**src/rtl/cam_capture_pkg.sv**
```systemverilog
// Shared types and constants for the camera capture block: FSM states,
// RGB565 -> RGB111 bit selection and default geometry.
package cam_pkg;

  localparam int DEF_H_PIXELS = 320;
  localparam int DEF_V_LINES  = 240;
  localparam int DEF_ADDR_W   = 17;

  // Bits kept from RGB565: R and G come from the first byte, B from the second.
  localparam int R_BIT = 7;
  localparam int G_BIT = 2;
  localparam int B_BIT = 4;

  typedef enum logic [1:0] {
    IDLE    = 2'd0,
    WAIT_VS = 2'd1,
    IN_VS   = 2'd2,
    ACTIVE  = 2'd3
  } cam_state_e;

  function automatic logic [2:0] rgb565_to_rgb111(input logic [7:0] byte0,
                                                  input logic [7:0] byte1);
    return {byte0[R_BIT], byte0[G_BIT], byte1[B_BIT]};
  endfunction

endpackage

```
**src/rtl/cam_capture_if.sv**
```systemverilog
// Camera byte stream plus frame-buffer write port. The master drives the
// camera side, the slave (the capture block) drives the write port.
interface cam_capture_if import cam_pkg::*; #(
  parameter int ADDR_W = DEF_ADDR_W
) ();

  logic              pclk;
  logic [7:0]        data_in;
  logic              h_ref;
  logic              v_sync;
  logic              wr_en;
  logic [ADDR_W-1:0] wr_addr;
  logic [2:0]        wr_data;

  modport master (
    output pclk, data_in, h_ref, v_sync,
    input  wr_en, wr_addr, wr_data
  );

  modport slave (
    input  pclk, data_in, h_ref, v_sync,
    output wr_en, wr_addr, wr_data
  );

endinterface

```
**src/rtl/cam_capture_sync_edge.sv**
```systemverilog
// Two-flop synchronizer with one extra history flop for rise/fall detection.
module sync_edge (
  input  logic clk_50,
  input  logic reset_n,
  input  logic d,
  output logic q,
  output logic rise,
  output logic fall
);

  logic meta_reg;
  logic sync_reg;
  logic prev_reg;

  always_ff @(posedge clk_50 or negedge reset_n) begin
    if (!reset_n) begin
      meta_reg <= 1'b0;
      sync_reg <= 1'b0;
      prev_reg <= 1'b0;
    end else begin
      meta_reg <= d;
      sync_reg <= meta_reg;
      prev_reg <= sync_reg;
    end
  end

  assign q    = sync_reg;
  assign rise = sync_reg & ~prev_reg;
  assign fall = ~sync_reg & prev_reg;

endmodule

```
**src/rtl/cam_capture.sv**
```systemverilog
// Camera capture: samples an RGB565 byte stream on clk_50, decimates 2:1
// vertically and writes RGB111 pixels into a linear frame buffer.
module cam_capture import cam_pkg::*; #(
  parameter int H_PIXELS = DEF_H_PIXELS,
  parameter int V_LINES  = DEF_V_LINES,
  parameter int ADDR_W   = DEF_ADDR_W
) (
  input  logic         clk_50,
  input  logic         reset_n,
  input  logic         capture_en,
  cam_capture_if.slave cam,
  output logic         frame_done,
  output logic         busy,
  output logic         byte_err
);

  localparam int COL_W     = $clog2(H_PIXELS + 1);
  localparam int LINE_W    = $clog2(2 * V_LINES + 1);
  localparam int SIG_PCLK  = 0;
  localparam int SIG_HREF  = 1;
  localparam int SIG_VSYNC = 2;

  logic [2:0] raw_sig;
  logic [2:0] sync_sig;
  logic [2:0] rise_sig;
  logic [2:0] fall_sig;

  assign raw_sig = {cam.v_sync, cam.h_ref, cam.pclk};

  generate
    for (genvar gi = 0; gi < 3; gi++) begin : g_sync
      sync_edge u_sync (
        .clk_50  (clk_50),
        .reset_n (reset_n),
        .d       (raw_sig[gi]),
        .q       (sync_sig[gi]),
        .rise    (rise_sig[gi]),
        .fall    (fall_sig[gi])
      );
    end
  endgenerate

  logic pclk_rise;
  logic href_q;
  logic href_rise;
  logic href_fall;
  logic vsync_q;
  logic vsync_rise;
  logic vsync_fall;

  assign pclk_rise  = rise_sig[SIG_PCLK];
  assign href_q     = sync_sig[SIG_HREF];
  assign href_rise  = rise_sig[SIG_HREF];
  assign href_fall  = fall_sig[SIG_HREF];
  assign vsync_q    = sync_sig[SIG_VSYNC];
  assign vsync_rise = rise_sig[SIG_VSYNC];
  assign vsync_fall = fall_sig[SIG_VSYNC];

  // Data takes the same two-stage path so it stays aligned with pclk.
  logic [7:0] data_meta_reg;
  logic [7:0] data_sync_reg;

  always_ff @(posedge clk_50 or negedge reset_n) begin
    if (!reset_n) begin
      data_meta_reg <= 8'd0;
      data_sync_reg <= 8'd0;
    end else begin
      data_meta_reg <= cam.data_in;
      data_sync_reg <= data_meta_reg;
    end
  end

  cam_state_e state_reg;
  cam_state_e state_next;
  logic       frame_start;
  logic       frame_end;

  always_ff @(posedge clk_50 or negedge reset_n) begin
    if (!reset_n) begin
      state_reg <= IDLE;
    end else begin
      state_reg <= state_next;
    end
  end

  always_comb begin
    state_next  = state_reg;
    frame_start = 1'b0;
    frame_end   = 1'b0;
    case (state_reg)
      IDLE: begin
        if (capture_en) state_next = WAIT_VS;
      end
      WAIT_VS: begin
        if (vsync_q) state_next = IN_VS;
      end
      IN_VS: begin
        if (vsync_fall) begin
          state_next  = ACTIVE;
          frame_start = 1'b1;
        end
      end
      ACTIVE: begin
        // capture_en is only consulted here, so a dropped request finishes the frame.
        if (vsync_rise) begin
          frame_end  = 1'b1;
          state_next = capture_en ? IN_VS : IDLE;
        end
      end
      default: state_next = IDLE;
    endcase
  end

  logic [LINE_W-1:0] line_reg;
  logic [COL_W-1:0]  col_reg;
  logic              phase_reg;
  logic [ADDR_W-1:0] row_base_reg;
  logic [7:0]        byte0_reg;
  logic              wr_en_reg;
  logic [ADDR_W-1:0] wr_addr_reg;
  logic [2:0]        wr_data_reg;
  logic              frame_done_reg;
  logic              byte_err_reg;

  logic in_active;
  logic line_in_range;
  logic line_wr;
  logic col_ok;
  logic phase_eff;
  logic byte_stb;

  assign in_active     = (state_reg == ACTIVE);
  assign line_in_range = (line_reg < LINE_W'(2 * V_LINES));
  assign line_wr       = ~line_reg[0] & line_in_range;
  assign col_ok        = (col_reg < COL_W'(H_PIXELS));
  // A byte arriving with the h_ref rise is the first byte of the line.
  assign phase_eff     = href_rise ? 1'b0 : phase_reg;
  assign byte_stb      = in_active & pclk_rise & href_q;

  always_ff @(posedge clk_50 or negedge reset_n) begin
    if (!reset_n) begin
      line_reg       <= '0;
      col_reg        <= '0;
      phase_reg      <= 1'b0;
      row_base_reg   <= '0;
      byte0_reg      <= 8'd0;
      wr_en_reg      <= 1'b0;
      wr_addr_reg    <= '0;
      wr_data_reg    <= 3'd0;
      frame_done_reg <= 1'b0;
      byte_err_reg   <= 1'b0;
    end else begin
      wr_en_reg      <= 1'b0;
      frame_done_reg <= frame_end;
      if (frame_start) begin
        line_reg     <= '0;
        col_reg      <= '0;
        phase_reg    <= 1'b0;
        row_base_reg <= '0;
        byte_err_reg <= 1'b0;
      end else if (in_active) begin
        if (href_rise) begin
          col_reg   <= '0;
          phase_reg <= 1'b0;
        end
        if (byte_stb) begin
          if (!phase_eff) begin
            byte0_reg <= data_sync_reg;
            phase_reg <= 1'b1;
          end else begin
            phase_reg <= 1'b0;
            // Column saturates at H_PIXELS: overlong lines never wrap into the next row.
            if (col_ok) begin
              col_reg <= col_reg + COL_W'(1);
              if (line_wr) begin
                wr_en_reg   <= 1'b1;
                wr_addr_reg <= row_base_reg + ADDR_W'(col_reg);
                wr_data_reg <= rgb565_to_rgb111(byte0_reg, data_sync_reg);
              end
            end
          end
        end
        if (href_fall) begin
          if (phase_reg) byte_err_reg <= 1'b1;
          if (line_wr) row_base_reg <= row_base_reg + ADDR_W'(H_PIXELS);
          if (line_in_range) line_reg <= line_reg + LINE_W'(1);
          col_reg   <= '0;
          phase_reg <= 1'b0;
        end
      end
    end
  end

  assign cam.wr_en   = wr_en_reg;
  assign cam.wr_addr = wr_addr_reg;
  assign cam.wr_data = wr_data_reg;
  assign frame_done  = frame_done_reg;
  assign byte_err    = byte_err_reg;
  assign busy        = (state_reg != IDLE);

endmodule
```
**src/flat_wrapper.sv**
```systemverilog
// flat-port wrapper written by rule: the top's interface ports become plain ports
module cam_capture_flat import cam_pkg::*;
#(
  parameter int H_PIXELS = DEF_H_PIXELS,
  parameter int V_LINES  = DEF_V_LINES,
  parameter int ADDR_W   = DEF_ADDR_W
)
  (clk_50, reset_n, capture_en, frame_done, busy, byte_err, cam_pclk, cam_data_in, cam_h_ref, cam_v_sync, cam_wr_en, cam_wr_addr, cam_wr_data);
  cam_capture_if #(.ADDR_W(ADDR_W)) cam_i ();
  input  logic clk_50;
  input  logic reset_n;
  input  logic capture_en;
  output logic frame_done;
  output logic busy;
  output logic byte_err;
  input wire logic [$bits(cam_i.pclk)-1:0] cam_pclk;
  input wire logic [$bits(cam_i.data_in)-1:0] cam_data_in;
  input wire logic [$bits(cam_i.h_ref)-1:0] cam_h_ref;
  input wire logic [$bits(cam_i.v_sync)-1:0] cam_v_sync;
  output wire logic [$bits(cam_i.wr_en)-1:0] cam_wr_en;
  output wire logic [$bits(cam_i.wr_addr)-1:0] cam_wr_addr;
  output wire logic [$bits(cam_i.wr_data)-1:0] cam_wr_data;
  assign cam_i.pclk = cam_pclk;
  assign cam_i.data_in = cam_data_in;
  assign cam_i.h_ref = cam_h_ref;
  assign cam_i.v_sync = cam_v_sync;
  assign cam_wr_en = cam_i.wr_en;
  assign cam_wr_addr = cam_i.wr_addr;
  assign cam_wr_data = cam_i.wr_data;
  cam_capture #(.H_PIXELS(H_PIXELS), .V_LINES(V_LINES), .ADDR_W(ADDR_W)) u_core (.clk_50(clk_50), .reset_n(reset_n), .capture_en(capture_en), .cam(cam_i), .frame_done(frame_done), .busy(busy), .byte_err(byte_err));
endmodule
```
**config.mk**
```make
export PLATFORM = ihp-sg13g2
export DESIGN_NAME = cam_capture_flat
export DESIGN_NICKNAME = d
export VERILOG_FILES = /design/src/rtl/cam_capture_pkg.sv /design/src/rtl/cam_capture_if.sv /design/src/rtl/cam_capture_sync_edge.sv /design/src/rtl/cam_capture.sv /design/src/flat_wrapper.sv
export SDC_FILE = /design/constraint.sdc
export NUM_CORES = 1
export LEC_CHECK = 0
export ABC_AREA = 1
export BUFFER_PORTS_ARGS = -buffer_cell sg13g2_buf_2
export CORE_MARGIN = 24
export CORE_UTILIZATION = 54
export CTS_BUF_LIST = sg13g2_buf_16
export DETAILED_ROUTE_END_ITERATION = 8
export GPL_TIMING_DRIVEN = 0
export PLACE_DENSITY = 0.84
export RECOVER_POWER = 25
export SKIP_CTS_REPAIR_TIMING = 1
export SKIP_LAST_GASP = 1
export SLEW_MARGIN = 40
export SYNTH_ARGS = -nofsm -noshare
export SYNTH_HDL_FRONTEND = slang
export SYNTH_SLANG_ARGS = --single-unit
```
**constraint.sdc**
```tcl
create_clock -name clk_50 -period 1.95 [get_ports clk_50]
set_input_delay 0.0975 -clock clk_50 [delete_from_list [all_inputs] [get_ports clk_50]]
set_output_delay 0.0975 -clock clk_50 [all_outputs]
set_load 0.1 [all_outputs]
```
==> flow_metrics.py, run 1 <==
metrics = {
    "floorplanning": {
        "dieArea_um2": 23100,
        "rows": 26,
        "initial_core_util": 0.572,
        "core-area_um2": 10200,
        "nWellTaps": 0,
        "die_height_um": 152,
        "io_pins": 38,
        "dieWidth_um": 152,
    },
    "synth": {
        "synth_nets": 358,
        "ys_types": 24,
        "ys_seq_area_frac": 0.605,
        "synthCells": 344,
        "synth.avg_cell_area_um2": 16.9,
        "yosys.area.top_type": "dfrbpq_1",
        "synth.most_common_cell": "dfrbpq_1",
        "synth_flop_cell": "dfrbpq_1",
        "yosysTopAreaCellShare": 0.605,
        "synth-seq-cells": 72,
        "yosys_warnings": 1,
        "synth.area.top_cells": "dfrbpq_1, nand2_1, o21ai_1, inv_1, a21oi_1",
        "synth_commonest_cells": "dfrbpq_1, nand2_1, inv_1, nor2_1, o21ai_1",
        "syn_area_um2": 5830,
    },
    "clock_tree": {
        "numCtsBuffers": 17,
        "clock-root-buffer": "buf_16",
        "cts.htree.levels": 4,
        "clock_path_buffers": 2,
        "cts.sinks": 72,
        "clkTransAtPathRegs_ns": 0.02,
        "clock_latency_ns": 0.21,
        "cts_tree": "done",
    },
    "route": {
        "dr.pass1.iters": 4,
        "viasPerCell": 5.95,
        "ant_nets": 0,
        "drc_errors": 0,
        "wl_per_cell_um": 23.3,
        "first_iter_violations": 233,
        "drt-total-wl_um": 9980,
        "vias": 2547,
    },
    "setup_path": {
        "crit_type": "reg2reg",
        "cp_cell_sequence": "nand2_2, inv_2, nand3_1, nor3_2, nand2_2, buf_8, buf_2, buf_8, buf_1, o21ai_1",
        "path_max_fanout": 8,
        "crit_arrival_ns": 1.78,
        "critPathRequiredTime_ns": 2.02,
        "crit_path_start_kind": "flop",
        "path_buf_inv": 5,
        "critPathCaptureType": "flop",
        "cpLargestDelayFamily": "simple AND/OR/NAND/NOR gates",
        "slowest_delay_ns": 0.25,
        "slowest_stage": "dfrbpq_1",
    },
    "finish": {
        "diodes": 0,
        "instances_no_fill": 428,
        "fin_nets": 436,
        "drive_gt1_frac": 0.150,
        "syn2layout_area_growth_pct": 23.3,
        "largest_reg_flops": 17,
        "final_area_um2": 7180,
    },
    "global_route": {
        "grt_max_degree": 17,
        "grt_pass1_vias": 2585,
        "overflow": 0,
        "grt_antenna_before_repair": 0,
        "grt_pass1_wl_um": 16500,
        "grt_use_total": 0.0631,
    },
    "run": {
        "maxCapViolations": 0,
    },
    "timing": {
        "worstMarginPinSlew_ns": 0.239,
        "max_slew_margin": 0.905,
        "finalSetupViolations": 0,
        "hold_viol": 0,
        "final.period_utilization": 0.875,
        "fin_skew_ns": 0.00498,
        "period_needed_ns": 1.71,
        "fmax_mhz": 586,
        "layout_setup_ws_ns": 0.244,
        "rsz0062_at_grt": "false",
        "slew_viol_final": 0,
        "fin_setup_tns_ns": 0,
        "drv_fanout": 1,
    },
    "place": {
        "dpl_worst_slack_ns": 0.00878,
        "placedCellCount": 395,
        "place.gp.congestion": 0.490,
        "io_buffer_count": 32,
        "hpwl_um": 7120,
        "dpl_cell_area_um2": 6250,
    },
    "run_status": {
        "violations": "fanout limit",
        "status": "finished, violations left",
    },
    "hold_path": {
        "hold_path_class": "in2reg",
    },
    "power": {
        "powerDensity_nw_per_um2": 618,
        "power.leakage_nw": 245,
        "power_w": 0.00444,
        "vdd_drop_max_mv": 4.60,
    },
}
[worst reg2reg max path: stages, from the launching register on]
cell and delay (ns):
dfrbpq_1 0.25, nand2_2 0.18, inv_2 0.06, nand3_1 0.17, nor3_2 0.17, nand2_2 0.08, buf_8 0.09, buf_2 0.18
buf_8 0.13, buf_1 0.14, o21ai_1 0.14
[routing by layer]
layer | global-route usage | vias up | wire length [um]
Metal5 | 0 | - | 16
Metal1 | - | 1341 | -
Metal2 | 0.178 | 1148 | 5720
Metal3 | 0.0850 | 56 | 3960
Metal4 | 0.000387 | 2 | 285
[cell families (layout without fill, tap and decap cells)]
group,after synthesis,after routing,share of synthesized area
and+or+nand+nor,148,148,0.206
DFF,72,72,0.605
AOI/OAI and AO/OA,61,61,0.0971
buffers and inverters,53,137,0.0620
xor gates and xnor gates,5,5,0.0125
muxes,5,5,0.0168
[layout by cell type, fill, tap and decap left out, drive strengths merged, types with 4 or more instances in the layout]
master,netlist,layout
buf,4,74
dfrbpq,72,72
nand2,62,62
mux2,5,5
nand2b,11,11
a22oi,4,4
o21ai,29,29
a21oi,27,27
dlygate4sd3,0,6
inv,49,57
nor3,15,15
xnor2,4,4
nand3,20,20
nor2,32,32
nor2b,5,5
[path summary, 6_finish.rpt]
kind	startpoint	endpoint	slack, ns	depth (start not counted)
max in group asynchronous	reset_n	u_core.row_base_reg[16]$_DFFE_PN0P_	1.19	4
min	capture_en	u_core.state_reg[1]$_DFFE_PN0P_	0.16	3
min in group asynchronous	reset_n	u_core.col_reg[6]$_DFFE_PN0P_	0.27	2
max	u_core.state_reg[0]$_DFFE_PN0P_	u_core.cam.wr_addr[0]$_DFFE_PN0P_	0.24	10
max reg2reg	u_core.state_reg[0]$_DFFE_PN0P_	u_core.cam.wr_addr[0]$_DFFE_PN0P_	0.24	10
min reg2reg	u_core.g_sync[0].u_sync.meta_reg$_DFF_PN0_	u_core.g_sync[0].u_sync.q$_DFF_PN0_	0.19	0
[through the flow]
| step | hold WS [ns] | utilization |
|---|---|---|
| floorplan | 0.130 | - |
| global placement | 0.184 | 0.600 |
| detailed placement | 0.184 | 0.614 |
| CTS | -0.0400 | 0.694 |
| global route | 0.190 | 0.705 |
| finish | 0.162 | 0.705 |
[cell type report]
type                    instances  area, um2
repair buffers                 59        541
clock inverters                 8       43.5
clock buffers                  17        771
inverters                      49        281
fillers                       448       3010
plain buffers                   4       79.8
multi-input cells             219       1940
flip-flops and latches         72       3530
[where the power goes]
part | internal (W) | switching, W
Sequential | 0.00218 | 0.0000737
Clock | 0.00127 | 0.000495
Combinational | 0.000137 | 0.000292
Power figures use the tool's default switching activity.
==> inputs of run 2 (changes only) <==
--- a/config.mk
+++ b/config.mk
@@ -5,7 +5,7 @@
 export SDC_FILE = /design/constraint.sdc
 export NUM_CORES = 1
 export LEC_CHECK = 0
-export ABC_AREA = 1
+export ABC_AREA = 0
 export BUFFER_PORTS_ARGS = -buffer_cell sg13g2_buf_2
 export CORE_MARGIN = 24
 export CORE_UTILIZATION = 54
==> run 2 against run 1 <==
Net effect:
- clock skew grew 0.0099 ns
- highest routed layer is now Metal4
- cell area shrank 0.30%
- synthesized area is essentially flat
- sequential share of layout area grew 0.15 points
- the flow still finishes with violations (fanout limit)
- sequential cell count is the same
- worst hold slack lost 0.087 ns
==> flow_metrics.py, run 2 <==
metrics = {
    "power": {
        "powerDensity_nw_per_um2": 632,
        "power.leakage_nw": 247,
        "power_w": 0.00453,
        "vdd_drop_max_mv": 5.10,
    },
    "timing": {
        "drv_fanout": 1,
        "fin_setup_tns_ns": 0,
        "worstMarginPinSlew_ns": 0.386,
        "fmax_mhz": 538,
        "final.period_utilization": 0.953,
        "max_slew_margin": 0.846,
        "slew_viol_final": 0,
        "layout_setup_ws_ns": 0.0917,
        "finalSetupViolations": 0,
        "period_needed_ns": 1.86,
        "rsz0062_at_grt": "false",
        "fin_skew_ns": 0.0149,
        "hold_viol": 0,
    },
    "setup_path": {
        "crit_arrival_ns": 1.96,
        "regToRegStartpoint": "u_core.g_sync[1].u_sync.q$_DFF_PN0_",
        "slowest_stage": "dfrbpq_1",
        "cp-endpoint": "u_core.cam.wr_addr[5]$_DFFE_PN0P_",
        "r2r-end": "u_core.cam.wr_addr[5]$_DFFE_PN0P_",
        "cp_cell_sequence": "nand4_1, nor4_2, buf_1, nand4_1, buf_4, buf_8, buf_1, mux2_1",
        "slowest_delay_ns": 0.25,
        "path_max_fanout": 8,
        "critPathRequiredTime_ns": 2.05,
        "r2r_slack_ns": 0.09,
        "rr_worst_depth": 8,
        "critPathCaptureType": "flop",
        "crit_start": "u_core.g_sync[1].u_sync.q$_DFF_PN0_",
        "crit_type": "reg2reg",
        "crit_path_start_kind": "flop",
    },
    "route": {
        "ant_nets": 0,
        "wl_per_cell_um": 25.3,
        "vias": 2375,
        "viasPerCell": 6.28,
        "drt-total-wl_um": 9560,
        "drc_errors": 0,
        "first_iter_violations": 186,
        "dr.pass1.iters": 4,
    },
    "run": {
        "maxCapViolations": 0,
    },
    "global_route": {
        "grt_pass1_vias": 2478,
        "gr-max-usage-layer": "Metal2",
        "grt_antenna_before_repair": 0,
        "overflow": 0,
        "use_metal4": 0.00116,
        "grt_use_metal3": 0.0878,
        "grt_pass1_wl_um": 16100,
        "gr-usage-metal2": 0.164,
        "grt_max_degree": 17,
        "grt_use_total": 0.0610,
    },
    "place": {
        "io_buffer_count": 32,
        "dpl_worst_slack_ns": 0.178,
        "place.gp.congestion": 0.489,
        "hpwl_um": 7110,
    },
    "synth": {
        "synth_nets": 310,
        "synth.avg_cell_area_um2": 19.7,
        "ys_seq_area_frac": 0.606,
        "syn_area_um2": 5820,
        "synth-seq-cells": 72,
        "yosysTopAreaCellShare": 0.606,
        "ys_types": 25,
        "yosys.area.top_type": "dfrbpq_1",
        "synth.most_common_cell": "dfrbpq_1",
        "yosys_warnings": 1,
        "synth_flop_cell": "dfrbpq_1",
        "synthCells": 296,
        "synth_commonest_cells": "dfrbpq_1, nand2_1, o21ai_1, nor2_1, xor2_1",
        "synth.area.top_cells": "dfrbpq_1, xor2_1, o21ai_1, mux2_1, nand2_1",
    },
    "finish": {
        "largest_reg_flops": 17,
        "multi_input_area_um2": 2110,
        "mostFrequentLayoutCells": "dfrbpq_1, buf_2, nand2_1, buf_1, o21ai_1",
        "final-seq-area_um2": 3530,
        "syn2layout_area_growth_pct": 23.0,
        "diodes": 0,
        "drive_gt1_frac": 0.140,
        "fin_nets": 386,
        "final_common_cell": "dfrbpq_1",
        "fillCellCount": 433,
    },
    "run_status": {
        "status": "finished, violations left",
        "violations": "fanout limit",
    },
    "clock_tree": {
        "numCtsBuffers": 17,
        "cts.sinks": 72,
        "cts.htree.levels": 4,
        "clkTransAtPathRegs_ns": 0.02,
        "clock_latency_ns": 0.22,
        "clock_path_buffers": 2,
        "clock-root-buffer": "buf_16",
        "cts_tree": "done",
    },
    "floorplanning": {
        "core-area_um2": 10200,
        "initial_core_util": 0.571,
        "rows": 26,
        "dieWidth_um": 152,
        "dieArea_um2": 23000,
        "io_pins": 38,
        "nWellTaps": 0,
        "die_height_um": 152,
    },
    "hold_path": {
        "hold_path_class": "in2reg",
    },
}
run 2: changes by cell type in the layout (fill, tap and decap cells not counted), sizes merged, moves of 5 or more:
| cell | before | now |
|---|---|---|
| inv | 57 | 18 |
| nand2 | 62 | 28 |
| xor2 | 1 | 25 |
| a21oi | 27 | 9 |
| nand4 | 2 | 16 |
| nor3 | 15 | 2 |
| mux2 | 5 | 13 |
| nand2b | 11 | 4 |
| buf | 74 | 80 |
| and3 | 0 | 5 |
| nor2 | 32 | 27 |
run 2: metal layers:
metal | vias to the layer above | wire length [um]
Metal3 | 52 | 3960
Metal2 | 1093 | 5400
Metal1 | 1230 | -
Metal4 | 0 | 204
Metal5 | - | 0
run 2: cells by family (layout without fill, tap and decap cells):
logic type,count (synthesis),in the layout,share of synthesized area
and+or+nand+nor,117,117,0.180
DFF,72,72,0.606
AOI/OAI and AO/OA,41,41,0.0658
buffers and inverters,22,104,0.0309
muxes,13,13,0.0405
xor gates and xnor gates,31,31,0.0773
run 2: how the worst min path moves through the flow:
stage	startpoint	to	depth (start not counted)
floorplan	cam_data_in[2]	u_core.data_meta_reg[2]$_DFF_PN0_	0
global placement	u_core.g_sync[0].u_sync.meta_reg$_DFF_PN0_	u_core.g_sync[0].u_sync.q$_DFF_PN0_	0
detailed placement	u_core.g_sync[0].u_sync.meta_reg$_DFF_PN0_	u_core.g_sync[0].u_sync.q$_DFF_PN0_	0
CTS	cam_data_in[4]	u_core.data_meta_reg[4]$_DFF_PN0_	1
global route	capture_en	u_core.state_reg[1]$_DFFE_PN0P_	3
finish	capture_en	u_core.state_reg[1]$_DFFE_PN0P_	3
run 2: power by group:
part | switching [W] | internal (W) | total, W
sequential | 0.0000967 | 0.00220 | 0.00229
combinational | 0.000325 | 0.000144 | 0.000470
clock | 0.000497 | 0.00127 | 0.00176
total | 0.000919 | 0.00361 | 0.00453
run 2: through the flow:
step / area [um2] / cells / utilization / hold WS [ns]
finish: 7160 / 378 / 0.703 / 0.0749
detailed placement: 6250 / 347 / 0.613 / 0.184
global route: 7160 / 378 / 0.703 / 0.0944
CTS: 7060 / 372 / 0.693 / -0.0446
floorplan: 5820 / 296 / - / 0.130
global placement: 6110 / 328 / 0.600 / 0.184
run 2: worst max-delay path: cells and delay by family (launching register included):
kind,cells,cell delay [ns]
and+or+nand+nor,3,0.66
DFF,1,0.25
buffers and inverters,4,0.66
muxes,1,0.18
run 2: area by class of cell:
cell class | instances | share of cell area
sequential | 72 | 0.493
multi-input combinational | 202 | 0.295
clock buffer | 17 | 0.108
timing repair buffer | 57 | 0.0732
buffer | 12 | 0.0175
inverter | 10 | 0.00760
clock inverter | 8 | 0.00608
==> inputs of run 3 (changes only) <==
--- a/config.mk
+++ b/config.mk
@@ -19,4 +19,5 @@
 export SLEW_MARGIN = 40
 export SYNTH_ARGS = -nofsm -noshare
 export SYNTH_HDL_FRONTEND = slang
+export SYNTH_HIERARCHICAL = 1
 export SYNTH_SLANG_ARGS = --single-unit
==> run 3 against run 2 <==
Net effect:
- the flow still finishes with violations (fanout limit)
- critical endpoint is now u_core/row_base_reg[15]$_DFFE_PN0P_
- critical path type unchanged
- cell area is 1.5% higher
- setup slack better by 0.33 ns
- synthesized area is 1.6% higher
==> flow_metrics.py, run 3 <==
metrics = {
    "place": {
        "place.gp.congestion": 0.497,
        "dpl_cell_area_um2": 6360,
        "placedCellCount": 359,
        "hpwl_um": 6990,
        "io_buffer_count": 32,
    },
    "timing": {
        "rsz0062_at_grt": "false",
        "period_needed_ns": 1.53,
        "slew_viol_final": 0,
        "fin_setup_tns_ns": 0,
        "hold_viol": 0,
        "worstMarginPinSlew_ns": 0.253,
        "fin_skew_ns": 0.00424,
        "drv_fanout": 1,
        "max_slew_margin": 0.899,
        "finalSetupViolations": 0,
        "fmax_mhz": 653,
        "final.period_utilization": 0.786,
    },
    "power": {
        "pwr-share-clk": 0.379,
        "power_frac_comb": 0.125,
        "vdd_drop_max_mv": 5.99,
        "p_sw_w": 0.000966,
        "power.leakage_nw": 271,
        "power_w": 0.00465,
        "p_int_w": 0.00369,
        "swShare": 0.207,
        "powerDensity_nw_per_um2": 640,
        "seq_power_share": 0.496,
    },
    "setup_path": {
        "r2r_slack_ns": 0.42,
        "slowest_stage": "nor2b_1",
        "path_max_fanout": 8,
        "crit_arrival_ns": 1.62,
        "critPathCaptureType": "flop",
        "cpLargestDelayFamily": "simple AND/OR/NAND/NOR gates",
        "critPathRequiredTime_ns": 2.04,
        "crit_path_start_kind": "flop",
        "cp_common_cell": "buf_1",
        "path_buf_inv": 3,
        "slowest_delay_ns": 0.20,
        "crit_type": "reg2reg",
        "cp_cell_sequence": "nor2b_1, mux2_1, and2_1, buf_1, buf_2, buf_1, nand4_1, xor2_1, nor2_1",
    },
    "clock_tree": {
        "clkTransAtPathRegs_ns": 0.02,
        "cts.sinks": 72,
        "clock_path_buffers": 2,
        "numCtsBuffers": 17,
        "cts_tree": "done",
        "clock-root-buffer": "buf_16",
        "clock_latency_ns": 0.21,
        "cts.htree.levels": 4,
    },
    "route": {
        "drc_errors": 0,
        "vias": 2476,
        "dr.pass1.iters": 4,
        "viasPerCell": 6.35,
        "first_iter_violations": 177,
        "dr_wl_metal3_um": 4060,
        "drt-total-wl_um": 9630,
        "wl_metal2_um": 5240,
        "wl_per_cell_um": 24.7,
        "ant_nets": 0,
        "wl_metal4_um": 329,
    },
    "global_route": {
        "grt_antenna_before_repair": 0,
        "grt_pass1_vias": 2474,
        "grt_pass1_wl_um": 15700,
        "grt_max_degree": 17,
        "grt_use_total": 0.0597,
        "overflow": 0,
    },
    "finish": {
        "final_area_um2": 7270,
        "multi_input_area_um2": 2200,
        "final-seq-area_um2": 3530,
        "finish.utilization": 0.681,
        "final_common_cell": "dfrbpq_1",
        "fin_nets": 398,
        "drive_gt1_frac": 0.146,
        "diodes": 0,
        "largest_reg_flops": 17,
        "fillCellCount": 477,
        "instances_no_fill": 390,
        "syn2layout_area_growth_pct": 22.9,
        "mostFrequentLayoutCells": "dfrbpq_1, buf_2, buf_1, nor2_1, nand2_1",
    },
    "floorplanning": {
        "initial_core_util": 0.554,
        "io_pins": 38,
        "dieArea_um2": 23300,
        "rows": 27,
        "dieWidth_um": 153,
        "core-area_um2": 10700,
        "nWellTaps": 0,
        "die_height_um": 153,
    },
    "run": {
        "maxCapViolations": 0,
    },
    "synth": {
        "syn_area_um2": 5910,
        "synth_nets": 320,
        "synthCells": 306,
        "synth.avg_cell_area_um2": 19.3,
        "yosys_warnings": 7,
    },
    "run_status": {
        "violations": "fanout limit",
        "status": "finished, violations left",
    },
    "hold_path": {
        "hold_path_class": "in2reg",
    },
}
==> run 3: per-layer routing <==
metal | track usage | part of all wire
Metal3 | 0.0890 | 0.42
Metal4 | 0 | 0.034
Metal2 | 0.158 | 0.54
Metal5 | 0 | 0
==> run 3: worst register-to-register path: cells and delay by family (launching register included) <==
kind | cells | stage delay [ns]
AND/OR/NAND/NOR | 4 | 0.52
XOR/XNOR | 1 | 0.14
multiplexers | 1 | 0.16
flip-flops | 1 | 0.17
buffers and inverters | 3 | 0.42
==> run 3: power by group through the flow <==
stage | logic (W) | registers (W) | clock network (W)
final | 0.000581 | 0.00231 | 0.00176
after global routing | 0.000639 | 0.00233 | 0.00185
after CTS | 0.000575 | 0.00231 | 0.00178
after detailed placement | 0.000567 | 0.00232 | 0
after global placement | 0.000527 | 0.00232 | 0
after floorplan | 0.000358 | 0.00236 | 0
==> run 3: stage by stage <==
stage	hold slack (ns)	worst slack, ns
floorplan	0.130	0.770
global placement	0.184	0.634
detailed placement	0.184	0.426
CTS	-0.0470	0.432
global route	0.111	0.276
finish	0.111	0.418
==> run 3: final cells by class <==
type | instances | area share
Timing Repair Buffer | 59 | 0.0741
Clock buffer | 17 | 0.106
Inverter | 4 | 0.00300
Multi-Input combinational cell | 214 | 0.303
Sequential cell | 72 | 0.485
Buffer | 16 | 0.0222
Clock inverter | 8 | 0.00599
==> run 3: final timing paths <==
kind	startpoint	endpoint	depth (start not counted)
worst min-delay path	capture_en	u_core/state_reg[1]$_DFFE_PN0P_	3
worst max register to register	u_core/g_sync[2].u_sync/prev_reg$_DFF_PN0_	u_core/row_base_reg[15]$_DFFE_PN0P_	9
worst min register to register	u_core/data_meta_reg[7]$_DFF_PN0_	u_core/data_sync_reg[7]$_DFF_PN0_	0
max in group asynchronous	reset_n	u_core/cam.wr_data[2]$_DFFE_PN0P_	5
min in group asynchronous	reset_n	u_core/g_sync[1].u_sync/prev_reg$_DFF_PN0_	2
worst max-delay path	u_core/g_sync[2].u_sync/prev_reg$_DFF_PN0_	u_core/row_base_reg[15]$_DFFE_PN0P_	9
